--- src/rtl/lane_unpacker.sv ---
// lane_unpacker: accepts a DATA_W-bit word and returns one selected lane, or
// every lane in ascending order, zero- or sign-extended to OUT_W. Valid/ready
// on both sides; the output beat is registered.
module lane_unpacker #(
  parameter int DATA_W = 32,
  parameter int LANE_W = 8,
  parameter int OUT_W  = 32,
  localparam int LANES = DATA_W / LANE_W,
  localparam int SEL_W = $clog2(LANES + 1)
) (
  input  logic              clk,
  input  logic              rst_n,
  input  logic              in_valid,
  output logic              in_ready,
  input  logic [DATA_W-1:0] in_data,
  input  logic [SEL_W-1:0]  in_sel,
  input  logic              in_signed,
  output logic              out_valid,
  input  logic              out_ready,
  output logic [OUT_W-1:0]  out_data,
  output logic              out_last,
  output logic              out_err
);

  // Elaboration-time guard against unsupported geometry.
  if ((DATA_W % LANE_W) != 0 || OUT_W < LANE_W) begin : g_param_check
    $fatal(1, "lane_unpacker: DATA_W must be a multiple of LANE_W and OUT_W >= LANE_W");
  end

  typedef enum logic {
    IDLE,
    EMIT
  } state_t;

  state_t              state_q, state_d;
  logic [DATA_W-1:0]   data_q, data_d;
  logic [SEL_W-1:0]    sel_q, sel_d;
  logic                signed_q, signed_d;
  logic [SEL_W-1:0]    cnt_q, cnt_d;
  logic [OUT_W-1:0]    out_data_q, out_data_d;
  logic                out_last_q, out_last_d;
  logic                out_err_q, out_err_d;
  logic                accept;
  logic                handshake;

  function automatic logic [LANE_W-1:0] pick_lane(input logic [DATA_W-1:0] d,
                                                  input logic [SEL_W-1:0]  idx);
    pick_lane = '0;
    for (int unsigned l = 0; l < LANES; l++) begin
      if (idx == SEL_W'(l)) pick_lane = d[l*LANE_W +: LANE_W];
    end
  endfunction

  function automatic logic [OUT_W-1:0] extend(input logic [LANE_W-1:0] lane,
                                              input logic              sgn);
    extend = {OUT_W{sgn & lane[LANE_W-1]}};
    extend[LANE_W-1:0] = lane;
  endfunction

  // out_valid is the EMIT state itself, so an async reset drops it at once.
  assign out_valid = (state_q == EMIT);
  assign in_ready  = rst_n && (!out_valid || (out_ready && out_last_q));
  assign accept    = in_valid && in_ready;
  assign handshake = out_valid && out_ready;
  assign out_data  = out_data_q;
  assign out_last  = out_last_q;
  assign out_err   = out_err_q;

  // Next-state, holding registers and next output beat.
  always_comb begin
    state_d    = state_q;
    data_d     = data_q;
    sel_d      = sel_q;
    signed_d   = signed_q;
    cnt_d      = cnt_q;
    out_data_d = out_data_q;
    out_last_d = out_last_q;
    out_err_d  = out_err_q;
    // A new accept takes priority: it can coincide with the final handshake,
    // in which case the FSM simply stays in EMIT with the new first beat.
    if (accept) begin
      state_d  = EMIT;
      data_d   = in_data;
      sel_d    = in_sel;
      signed_d = in_signed;
      cnt_d    = '0;
      if (in_sel == '0) begin
        out_data_d = extend(pick_lane(in_data, '0), in_signed);
        out_last_d = (LANES == 1);
        out_err_d  = 1'b0;
      end else if (in_sel > SEL_W'(LANES)) begin
        out_data_d = '0;
        out_last_d = 1'b1;
        out_err_d  = 1'b1;
      end else begin
        out_data_d = extend(pick_lane(in_data, in_sel - SEL_W'(1)), in_signed);
        out_last_d = 1'b1;
        out_err_d  = 1'b0;
      end
    end else if (handshake) begin
      if (out_last_q) begin
        state_d = IDLE;
      end else if (sel_q == '0) begin
        cnt_d      = cnt_q + SEL_W'(1);
        out_data_d = extend(pick_lane(data_q, cnt_d), signed_q);
        out_last_d = (cnt_d == SEL_W'(LANES - 1));
        out_err_d  = 1'b0;
      end
    end
  end

  // State and output registers with asynchronous active-low reset.
  always_ff @(posedge clk or negedge rst_n) begin
    if (!rst_n) begin
      state_q    <= IDLE;
      data_q     <= '0;
      sel_q      <= '0;
      signed_q   <= 1'b0;
      cnt_q      <= '0;
      out_data_q <= '0;
      out_last_q <= 1'b0;
      out_err_q  <= 1'b0;
    end else begin
      state_q    <= state_d;
      data_q     <= data_d;
      sel_q      <= sel_d;
      signed_q   <= signed_d;
      cnt_q      <= cnt_d;
      out_data_q <= out_data_d;
      out_last_q <= out_last_d;
      out_err_q  <= out_err_d;
    end
  end

endmodule

--- config.mk ---
export PLATFORM = asap7
export DESIGN_NAME = lane_unpacker
export DESIGN_NICKNAME = d
export VERILOG_FILES = /design/src/rtl/lane_unpacker.sv
export SDC_FILE = /design/constraint.sdc
export NUM_CORES = 1
export LEC_CHECK = 0
export BUFFER_PORTS_ARGS = -buffer_cell BUFx2_ASAP7_75t_R
export CAP_MARGIN = 20
export CORE_ASPECT_RATIO = 0.6
export CORE_UTILIZATION = 57
export CORNER = TC
export CTS_BUF_LIST = BUFx16f_ASAP7_75t_R
export DETAILED_ROUTE_END_ITERATION = 6
export PLACE_DENSITY = 0.84
export SYNTH_ARGS = -nofsm -noshare
export SYNTH_HDL_FRONTEND = slang
export SYNTH_SLANG_ARGS = --single-unit
export TNS_END_PERCENT = 10
--- constraint.sdc ---
# times in ps, capacitances in fF
create_clock -name clk -period 459 [get_ports clk]
set_input_delay 22.95 -clock clk [delete_from_list [all_inputs] [get_ports clk]]
set_output_delay 22.95 -clock clk [all_outputs]
set_load 2 [all_outputs]
==> results of run 1 <==
[worst paths after layout]
check	from	endpoint	slack (ps)
hold reg to reg	out_data[30]	out_data[30]	66
hold / removal	in_data[20]	data_q[20]	4
setup / recovery	cnt_q[0]	out_data[3]	159
max in group asynchronous	rst_n	sel_q[0]	382
min in group asynchronous	rst_n	data_q[18]	29
setup reg to reg	cnt_q[0]	out_data[3]	159
[state kept, by name, summed over array words and instances, names as in the netlist]
register and flops:
out_last 1, out_valid 1, cnt_q 3, sel_q 3, data_q 32, signed_q 1, out_data 9, out_err 1
[critical path, delay by kind of cell, from the launching register on]
kind | cells | cell delay [ps]
AND/OR/NAND/NOR | 1 | 31
buffers and inverters | 1 | 49
AO/OA/AOI/OAI | 3 | 95
flip-flops | 1 | 100
[cells by family (layout without fill, tap and decap cells)]
kind of cell	Yosys count	count (layout)
AOI/OAI and AO/OA	91	91
xor gates and xnor gates	2	2
buffers and inverters	62	105
DFF	51	51
other	1	51
and+or+nand+nor	89	89
[power by group]
part	internal (mW)	switching [mW]	total (mW)
registers	0.105	0	0.105
logic	0.00829	0.0139	0.0222
clock network	0.0764	0.0483	0.125
total	0.190	0.0622	0.252
[area by class of cell]
| cell class | count | area [um2] | area share |
|---|---|---|---|
| Clock buffer | 5 | 1.604 | 0.03199 |
| Clock inverter | 2 | 0.1166 | 0.002326 |
| Inverter | 21 | 0.9914 | 0.01977 |
| Multi-Input combinational cell | 182 | 18.71 | 0.3731 |
| Sequential cell | 51 | 19.33 | 0.3856 |
| Tap cell | 48 | 1.400 | 0.02792 |
| Tie cell | 51 | 2.231 | 0.04449 |
| Timing Repair Buffer | 77 | 5.759 | 0.1149 |
[through the flow]
stage / std cells / area, um2
after floorplan: 346 / 44.83
after global placement: 430 / 48.42
after detailed placement: 430 / 48.42
after CTS: 437 / 50.14
after global routing: 437 / 50.14
final: 437 / 50.14
[routing by layer]
layer / track usage / up-vias / part of all wire / wire length, um
M7: 0 / - / 0 / 0
M6: 0 / 0 / 0 / 0
M5: 0.03730 / 0 / 0.053 / 50
M4: 0.03461 / 57 / 0.17 / 160
M3: 0.1633 / 319 / 0.41 / 388
M2: 0.2590 / 1589 / 0.36 / 340
M1: - / 1150 / - / -
[placed cells by master (no fill, tap or decap), types with 2 or more instances in the layout]
cell type / netlist / final
AND2x2: 16 / 16
AND3x1: 15 / 15
AND4x1: 2 / 2
AO21x1: 45 / 45
AO221x1: 4 / 4
AO221x2: 3 / 3
AO22x1: 3 / 3
AOI211x1: 2 / 2
AOI22x1: 4 / 4
BUFx16f: 0 / 5
BUFx2: 33 / 75
DFFASRHQNx1: 51 / 51
INVx1: 17 / 17
INVx2: 3 / 5
NAND2x1: 6 / 6
NOR2x1: 34 / 34
OA211x2: 6 / 6
OA21x2: 8 / 8
OA222x2: 7 / 7
OAI21x1: 3 / 3
OAI22x1: 4 / 4
OR3x1: 2 / 2
OR4x1: 10 / 10
TIEHIx1: 1 / 51
==> results.md, run 1 <==
- The run finished with clean final reports.
- Setup slack closes at 158.8 ps.
- The pre-CTS setup slack is 164.6 ps.
- In the final layout, the share of cells above drive strength 1 is 0.3368.
- The cell at the root of the clock tree is BUFx16f.
- The final core utilization is 0.6956.
- The final period utilization is 0.6541.
- The final count of pins violating max slew is 0.
- The most common cell in the netlist is DFFASRHQNx1.
- Setup repair after global routing left no endpoint under its margin.
- The synthesized-area fraction occupied by ao, oa, aoi and oai cells came to 0.2397.
- The worst setup path is captured at a register.
- The synthesized cell area is 42.65 um2.
- The slowest library cell on the worst path is DFFASRHQNx1.
- The maximum number of pins on one net before global-route repair is 82.
- The x dimension of the die is 13.17 um.
- The final hold slack is 3.935 ps.
- Of the total synthesized cell area, the portion taken by XOR and XNOR cells is 0.007863.
- The net count reported at finish is 429.
- By area the synthesized netlist is led by DFFASRHQNx1 45%, AO21x1 9.2%, NOR2x1 7.0%.
- The buffers inserted during post-CTS setup optimization is 0.
- STA classifies the critical path startpoint as a register.
- The setup TNS is 0 ps.
- The residual overflow from global routing is 0.
- The later pin in the worst-skew pair is clocked with a latency of 41 ps.
- The quantity of gates resized following cts is 0.
- TritonCTS built the clock tree.
- Sorting the synthesized cells by how often they occur yields 51 x DFFASRHQNx1, 45 x AO21x1, 34 x NOR2x1, 33 x BUFx2, 17 x INVx1.
- The stage delay of the slowest cell on the critical path is 100 ps.
- The required time at the endpoint of the critical path is 476 ps.
- The worst clock skew is 3.028 ps.
- The final critical delay including setup and external delays is 300.2 ps.
- Setup violations remaining at the end of the flow were counted as 0.
- The first-pass GRT wire length is 1455 um.
- The netlist uses 36 different library cells.
- The share of synthesized flip-flops with an asynchronous set or reset is 1.000.
- The number of global-route vias before repair is 2829.
- The core region area is 72.08 um2.
- The cell count after synthesis is 296.
- The number of H-tree branching levels is 2.
- After clock tree synthesis, the clock-pin slew on the worst setup and hold paths is 13 ps.
- The maximum count of clock buffers along a single path is 2.
- The count of synthesis-stage warnings from yosys is 1.
- Detailed placement ended at an HPWL of 695.2 um.
- After detailed routing, the total wire length is 939 um.
- Of the total synthesized cell area, the portion taken by AND, OR, NAND and NOR gates is 0.1911.
- The routed wirelength normalized by instance count is 2.149 um.
- The highest net fanout along the worst path is 14.
- The sequential element share of the synthesized area is 0.4533.
- Counting instances, the worst hold path has a depth of 2.
- The slew of the pin with the lowest slew margin is 168.5 ps.
- The count of clock tree sinks is 51.
- The largest vdd supply drop is 2.962 mV.
- The DRC violation count after routing is 0.
- The number of I/O port buffers is 75.
- The first detailed-routing pass took 5 iterations.
- The critical path goes through INVx1, NAND2x1, OA222x2, OA211x2, OAI22x1.
- The number of cells on the worst reg-to-reg path is 5.
- Of the post-synthesis cell area, the dominant cell type holds 0.4533.
- The number of antenna diodes in the final layout is 0.
- The library cell occupying the most area in the post-synthesis netlist is DFFASRHQNx1.
- The cell row count is 24.
- For the worst setup path, the data arrival time is 318 ps.
- The largest family of logic cells by synthesized area is compound AO/OA/AOI/OAI gates.
- The layout has 398 filler cells.
- The max-capacitance violation count is 0.
- The class of the tightest hold or removal check is in -> reg.
- The I/O pin count is 76.
- Of the total synthesized cell area, the portion taken by full adders, half adders and majority gates is 0.
- Dividing the synthesized area by the synthesized cell count gives 0.1441 um2.
- The detailed router placed 3115 vias in this run.
- For this run, the leading register cell type out of synthesis is DFFASRHQNx1.
- The hold buffer count at CTS is 0.
- Across every metal layer, demand over resource in global routing totals 0.09957.
- The flip-flop and latch count after synthesis is 51.
- For this configuration, the core starts out at a cell density of 0.5916.
- The die footprint is 114.5 um2.
- By startpoint and endpoint, the worst setup path is classified as reg -> reg.
- Dividing the detail-routed via count by the number of cells gives 7.128.
- The design draws 0.2519 mW.
- The count of nets left with antenna violations once routing finished came out at 0.
- In this run the vertical extent of the chip is 8.700 um.
- The relative slew slack is 0.4733.
- The number of design-rule violations left by the first detailed-router iteration is 179.
- The leakage power summed over all cells is 43.94 nW.
- The number of clock buffers added by TritonCTS is 5.
- Power spread over the standard cell area amounts to 5023 nW/um2.
- The hold violation count in the final report is 0.
- From synthesis to final layout, the design area changed by 17.57%.
- The final estimated routing congestion in global placement is 0.5668.
- Derived from the worst setup path, the maximum achievable clock frequency is 3331 MHz.
No activity file was read; power rests on OpenSTA's default activity.
==> inputs of run 2 (changes only) <==
Settings changed: CORE_UTILIZATION 57 to 50, PLACE_DENSITY 0.84 to 0.78.
Clock period 459 ps to 260 ps, I/O delays scaled along.
==> run 2 against run 1 <==
- clock power is 83% higher
- power is 84% higher
- largest power group unchanged
- register-to-register slack worse by 150 ps
- design area is 8.1% higher
- flip-flop and latch count stayed put
- sequential power is 76% higher
- first-iteration DRC count is 31% lower
==> results.md, run 2 (same netlist as run 1, synthesis figures left out) <==
- The run finished with clean final reports.
- The maximum count of clock buffers along a single path was 2 (unchanged).
- The number of buffers added by the clock tree synthesis step is 5 (unchanged).
- The die footprint is 127.4 um2 (+11%).
- Traced cell by cell, the critical path runs through INVx3, AO21x2, AND3x1, BUFx6f, BUFx6f, NOR2x1, AO21x1.
- Ranked by flip-flop count, first place goes to data_q.
- The required time at the endpoint of the critical path is 295 ps (-181 ps).
- The hold violation count in the final report is 0 (unchanged).
- The nature of the critical path startpoint is a register.
- The slew of the pin with the lowest slew margin is 174.8 ps (+6.229 ps).
- In the layout the commonest cells are 109 x BUFx2, 51 x DFFASRHQNx1, 51 x TIEHIx1.
- The DRC violation count after routing came to 0 (unchanged).
- The number of diodes added for antenna fixing was 0 (unchanged).
- The final count of pins violating max slew came to 0 (unchanged).
- The x dimension of the die is 13.92 um (+5.7%).
- The post-DP HPWL is 745.3 um (+7.2%).
- The core region area came to 83.40 um2 (+16%).
- The cell sitting at the root of the clock tree is a BUFx16f.
- The final core utilization came to 0.6502 (-0.04542).
- The final estimated routing congestion in global placement is 0.5638 (-0.53%).
- The die outline height is 9.153 um (+5.2%).
- The initial core utilization is 0.5114 (-0.08026).
- The max-capacitance violation count is 0 (unchanged).
- The number of H-tree branching levels is 2 (unchanged).
- The share of final-layout standard cells stronger than drive strength 1 came to 0.4096 (+0.07285).
- The slowest library cell on the worst path is DFFASRHQNx1.
- The most common cell after layout, fill and taps aside is BUFx2.
- The layout filler cell count is 429 (+7.8%).
- The I/O pin count is 76 (unchanged).
- The net count reported at finish is 476 (+11%).
- The overall global routing resource usage was 0.09882 (-0.0007538).
- The total routed wirelength was 1029 um (+9.6%).
- The number of flip-flops under the largest register name is 32 (unchanged).
- The cell that appears most often on the critical path is BUFx6f.
- The number of design-rule violations left by the first detailed-router iteration is 124 (-31%).
- The count of clock tree sinks is 51 (unchanged).
- The worst clock skew was 2.861 ps (-0.1668 ps).
- The area growth from synthesis to layout is 27.14%.
- The arrival time of the worst setup path is 287 ps (-31 ps).
- The worst setup path is captured at a register.
- The pre-CTS setup slack is 11.04 ps (-153.6 ps).
- The kind of critical path is reg -> reg.
- The routed wirelength normalized by instance count was 2.104 um (-2.1%).
- The residual overflow from global routing is 0 (unchanged).
- The clock edge transition at the registers on the reported setup and hold paths is 12 ps (about the same).
- The leakage power summed over all cells is 49.84 nW (+13%).
- The power density over the cells is 8532 nW/um2 (+70%).
- The final period utilization is 0.9695 (+0.3154).
- The number of global-route vias before repair was 3140 (+11%).
- The source-to-sink clock delay at the later pin of the worst-skew pair is 41 ps (about the same).
- The stage delay of the slowest cell on the critical path is 67 ps (-33 ps).
- The TritonCTS clock tree is built.
- The class of the tightest hold or removal check is in -> reg.
- The first-pass GRT wire length is 1600 um (+10%).
- The count of non-filler cells in the finished layout is 489 (+12%).
- The relative slew slack was 0.4538 (-0.01947).
- The final hold slack is 11.04 ps (+7.102 ps).
- The count of endpoints failing setup in the final report is 0 (unchanged).
- The number of I/O port buffers was 75 (unchanged).
- The cell row count came to 26 (+8.3%).
- The final critical delay including setup and external delays was 252.1 ps (-48.15 ps).
- The achievable clock frequency is 3967 MHz (+19%).
- The count of vias placed by the detailed router is 3435 (+10%).
- The via count normalized by instance count is 7.025 (-1.5%).
- The worst setup slack for register-to-register paths is 8 ps (-151 ps).
- The maximum number of pins on one net before global-route repair is 53 (-35%).
- The first-pass iteration count of the detailed router is 3 (-2).
- The placed cell count is 447 (+4.0%).
- The highest net fanout along the worst path is 13 (-1).
- The largest vdd supply drop is 3.825 mV (+29%).
- The remaining antenna violation count after routing is 0 (unchanged).
- The buffers inserted during post-CTS setup optimization came to 0 (unchanged).
- The setup slack of the critical path after layout was 7.924 ps (-150.9 ps).
-- run 2: changes by cell type in the layout (fill, tap and decap cells not counted), sizes merged --
cell,change
BUF,+47
INV,+1
-- run 2: metal layers --
metal | track usage | up-vias | wire length, um
M1 | - | 1244 | -
M2 | 0.2398 | 1795 | 362
M3 | 0.1750 | 336 | 453
M4 | 0.03647 | 60 | 164
M5 | 0.03632 | 0 | 49
M6 | 0 | 0 | 0
M7 | 0 | - | 0
-- run 2: metrics by stage --
step           power (mW)  TNS [ps]  cell area, um2
3_3_place_gp       0.2281         0           49.85
5_1_grt            0.4723   -0.2498           54.22
3_5_place_dp       0.2282         0           49.85
6_report           0.4626         0           54.22
2_1_floorplan      0.2083         0           44.83
4_1_cts            0.4631         0           54.09
-- run 2: layout make-up --
cell class	instances	area, um2	share of cell area
multi-input cells	182	18.71	0.3450
clock buffers	5	1.604	0.02958
clock inverters	3	0.2333	0.004302
repair buffers	124	9.608	0.1772
well taps	52	1.516	0.02796
flip-flops and latches	51	19.33	0.3565
inverters	21	0.9914	0.01828
tie cells	51	2.231	0.04114
-- run 2: where the power goes --
part	switching [mW]	internal [mW]	total (mW)	leakage [nW]
Clock	0.0913	0.138	0.229	2.81
Combinational	0.0273	0.0212	0.0485	37.1
Sequential	0	0.185	0.185	9.92
Total	0.119	0.344	0.463	49.8
-- run 2: critical path: cells and delay by family (launching register included) --
kind                   cells  cell delay (ps)
AND/OR/NAND/NOR            2               53
buffers and inverters      3               70
AO/OA/AOI/OAI              2               52
flip-flops                 1               67
-- run 2: timing repair --
action | in CTS | in global routing
hold endpoints to repair | 37 | 0
resized for setup | 0 | 1
endpoints found under the setup margin | 0 | 11
hold buffers | 33 | 0
-- run 2: worst paths after layout --
check                             startpoint  cells after the start      endpoint
worst max-delay path                out_last                      7    data_q[28]
worst min-delay path               out_ready                      3     out_valid
worst max register to register      out_last                      7    data_q[28]
worst min register to register  out_data[30]                      1  out_data[30]
max in group asynchronous              rst_n                      2     out_valid
min in group asynchronous              rst_n                      2  out_data[30]
==> inputs of run 3 (changes only) <==
Settings changed: ABC_AREA from default to 1, CORE_UTILIZATION 50 to 51, PLACE_DENSITY 0.78 to 0.87.
==> run 3 against run 2 <==
- flip-flop and latch count is the same
- worst setup slack lost 6.1 ps
- clock skew grew 0.69 ps
- critical endpoint is now data_q[30]
- largest cell class is now multi-input gates
==> results.md, run 3 <==
- The run finished with clean final reports.
- The number of I/O port buffers came to 75 (unchanged).
- The number of cells on the worst reg-to-reg path is 8 (+1).
- The final critical delay including setup and external delays is 258.2 ps (+6.111 ps).
- The DRC violation count after routing is 0 (unchanged).
- The largest register by flop count is data_q.
- The final core utilization is 0.6637 (+0.01348).
- Among all stages on the critical path, the largest delay is contributed by DFFASRHQNx1.
- The startpoint identified for the worst register-to-register timing path is out_valid.
- From synthesis to final layout, the design area changed by 24.35%.
- The hold violation count in the final report was 0 (unchanged).
- The most common cell in the netlist is DFFASRHQNx1.
- The count of clock tree sinks is 51 (unchanged).
- The end point of the worst hold path is sel_q[0].
- The startpoint identified for the worst hold timing path is in_sel[0].
- The number of global-route vias before repair is 3536 (+13%).
- The count of non-filler cells in the finished layout is 553 (+13%).
- The area share of the largest cell type after synthesis is 0.3932 (-0.06009).
- Setup repair after global routing could not meet its margin everywhere.
- The commonest cells after synthesis are 51 x DFFASRHQNx1, 47 x NOR2x1, 40 x NAND2x1, 39 x BUFx2, 38 x AO21x1.
- The count of endpoints failing setup in the final report is 0 (unchanged).
- The final count of pins violating max slew is 0 (unchanged).
- The maximum number of pins on one net before global-route repair is 33 (-38%).
- The x dimension of the die was 14.68 um (+5.4%).
- The total power after layout is 1.297 mW (+180%).
- The residual overflow from global routing was 0 (unchanged).
- The slew of the pin with the lowest slew margin is 151.5 ps (-23.31 ps).
- The arrival time of the worst setup path is 282 ps (-5 ps).
- The final estimated routing congestion in global placement is 0.5878 (+4.3%).
- In the layout the commonest cells are 101 x BUFx2, 51 x DFFASRHQNx1, 51 x TIEHIx1.
- The count of synthesis-stage warnings from yosys is 1 (unchanged).
- The sequential element share of the synthesized area is 0.3932 (-0.06009).
- The share of synthesized flip-flops with an asynchronous set or reset is 1.000 (unchanged).
- The required time at the endpoint of the critical path is 284 ps (-11 ps).
- The number of flip-flops under the largest register name was 32 (unchanged).
- The count of vias placed by the detailed router was 3761 (+9.5%).
- The via count normalized by instance count is 6.801 (-3.2%).
- The first-pass GRT wire length is 1756 um (+9.8%).
- The power density over the cells is 21210 nW/um2 (+150%).
- The layout filler cell count is 443 (+3.3%).
- The relative slew slack is 0.5267 (+0.07285).
- The placed cell count is 519 (+16%).
- The largest vdd supply drop came to 5.798 mV (+52%).
- The cell at the root of the clock tree is BUFx16f.
- The distinct cell type count after synthesis is 22 (-39%).
- The number of buffers added by the clock tree synthesis step is 5 (unchanged).
- Yosys attributes the largest share of cell area to DFFASRHQNx1 39%, NAND3x1 10%, NOR2x1 8.4%.
- The share of final-layout standard cells stronger than drive strength 1 is 0.2786 (-0.1311).
- The cell row count is 27 (+3.8%).
- The initial core utilization is 0.5337 (+0.02235).
- The overall global routing resource usage is 0.1009 (+0.002122).
- The setup TNS came to 0 ps (unchanged).
- The leakage power summed over all cells is 41.87 nW (-16%).
- The core region area is 92.12 um2 (+10%).
- The number of H-tree branching levels is 2 (unchanged).
- The max-capacitance violation count is 0 (unchanged).
- The count of cells along the worst hold path is 2 (-1).
- The worst register-to-register path ends at data_q[30].
- The net count reported at finish is 538 (+13%).
- The library cell occupying the most area in the post-synthesis netlist is DFFASRHQNx1.
- The first-pass iteration count of the detailed router is 4 (+1).
- The clock edge transition at the registers on the reported setup and hold paths is 12 ps (about the same).
- The stage delay of the slowest cell on the critical path is 70 ps (+3 ps).
- The cell area after layout is 61.13 um2 (+13%).
- The main flop type after synthesis is DFFASRHQNx1.
- Leaving out fill and tap cells, the most frequent cell in the layout is BUFx2.
- The maximum count of clock buffers along a single path is 2 (unchanged).
- The path length in cells of the critical path was 8 (+1).
- The number of design-rule violations left by the first detailed-router iteration is 82 (-34%).
- The critical path is of the reg -> reg type.
- The routed wirelength normalized by instance count is 2.031 um (-3.5%).
- The count of buffering cells on the critical path with inverters included was 3 (unchanged).
- The total routed wirelength is 1123 um (+9.1%).
- Walking the worst path, the cells encountered are INVx3, OAI21x1, NAND2x2, NOR2x2, BUFx12f, BUFx6f, NOR2x1, AO21x1.
- TritonCTS built the clock tree.
- The synthesized cell area is 49.16 um2 (+15%).
- The post-detailed-placement cell area came to 57.33 um2 (+15%).
- The number of diodes added for antenna fixing was 0 (unchanged).
- The flip-flop and latch count after synthesis is 51 (unchanged).
- The cell class contributing the biggest share of worst-path delay is buffers and inverters.
- The worst setup slack for register-to-register paths is 2 ps (-6 ps).
- The highest net fanout along the worst path is 17 (+4).
- The source-to-sink clock delay at the later pin of the worst-skew pair is 42 ps (about the same).
- The post-DP HPWL is 868.7 um (+17%).
- The worst clock skew is 3.548 ps (+0.6869 ps).
- The cell count after synthesis came to 362 (+22%).
- The min-delay analysis places its worst path in the category in -> reg.
- The die footprint is 141.0 um2 (+11%).
- The remaining antenna violation count after routing was 0 (unchanged).
- The nature of the critical path startpoint is a register.
- STA classifies the critical path endpoint as a register.
- The die outline height was 9.605 um (+4.9%).
- The mean instance size in the synthesized netlist is 0.1358 um2 (-5.7%).
- The I/O pin count is 76 (unchanged).
- The achievable clock frequency came to 3873 MHz (-2.4%).
- The final period utilization came to 0.9930 (+0.02350).
run 3: changes by cell type after synthesis, moves of 7 or more:
cell     change
INVx1       +16
AO21x1       -7
NAND2x1     +34
NOR2x1      +13
OA21x2       -8
NOR3x1      +11
OAI21x1     +24
OA222x2      -7
OR4x1       -10
AND3x1      -13
NAND3x1     +30
AND2x2      -15
OR3x1       +20
run 3: layer usage:
layer,part of all wire,wire length [um],GRT usage
M5,0.046,52,0.02724
M7,0,0,0
M4,0.14,158,0.03241
M3,0.47,527,0.1975
M6,0,0,0
M2,0.34,386,0.2344
run 3: kinds of logic (layout without fill, tap and decap cells):
family / Yosys count / count (layout) / synth area share
AOI/OAI and AO/OA: 69 / 69 / 0.1418
buffers and inverters: 77 / 164 / 0.09698
and+or+nand+nor: 164 / 164 / 0.3671
DFF: 51 / 51 / 0.3932
other: 1 / 51 / 0.0008897
run 3: worst max-delay path by stage:
stage,endpoint,slack [ps],startpoint
3_3_place_gp,out_data[30],13,out_valid
3_5_place_dp,data_q[10],7,out_valid
6_report,data_q[30],2,out_valid
2_1_floorplan,out_data[30],-1,out_valid
5_1_grt,data_q[30],-0.8,out_valid
4_1_cts,data_q[30],5,out_valid
run 3: report_power, final:
group	internal [mW]	total (mW)	leakage [nW]	switching [mW]
sequential	0.372	0.452	8.57	0.0798
combinational	0.265	0.620	30.6	0.355
clock	0.136	0.225	2.69	0.0894
total	0.773	1.30	41.9	0.524
run 3: cell type report:
type / count / area (um2) / area share
multi-input combinational: 233 / 25.02 / 0.4093
sequential: 51 / 19.33 / 0.3162
timing repair buffer: 120 / 9.579 / 0.1567
tie: 51 / 2.231 / 0.03649
inverter: 36 / 1.633 / 0.02671
clock buffer: 5 / 1.604 / 0.02623
tap: 54 / 1.575 / 0.02576
clock inverter: 3 / 0.1604 / 0.002623
run 3: per-stage QoR:
stage | worst slack [ps] | hold slack, ps
2_1_floorplan | -1.239 | -8.163
3_3_place_gp | 12.68 | 39.27
3_5_place_dp | 6.716 | 40.20
4_1_cts | 4.841 | 4.805
5_1_grt | -0.8087 | 4.159
6_report | 1.814 | 5.081
run 3: what timing repair did:
item,in CTS,in global routing
endpoints found under the setup margin,0,9
setup buffers,0,0
resized for setup,0,2
endpoints found under the hold margin,26,0
hold buffers,26,0
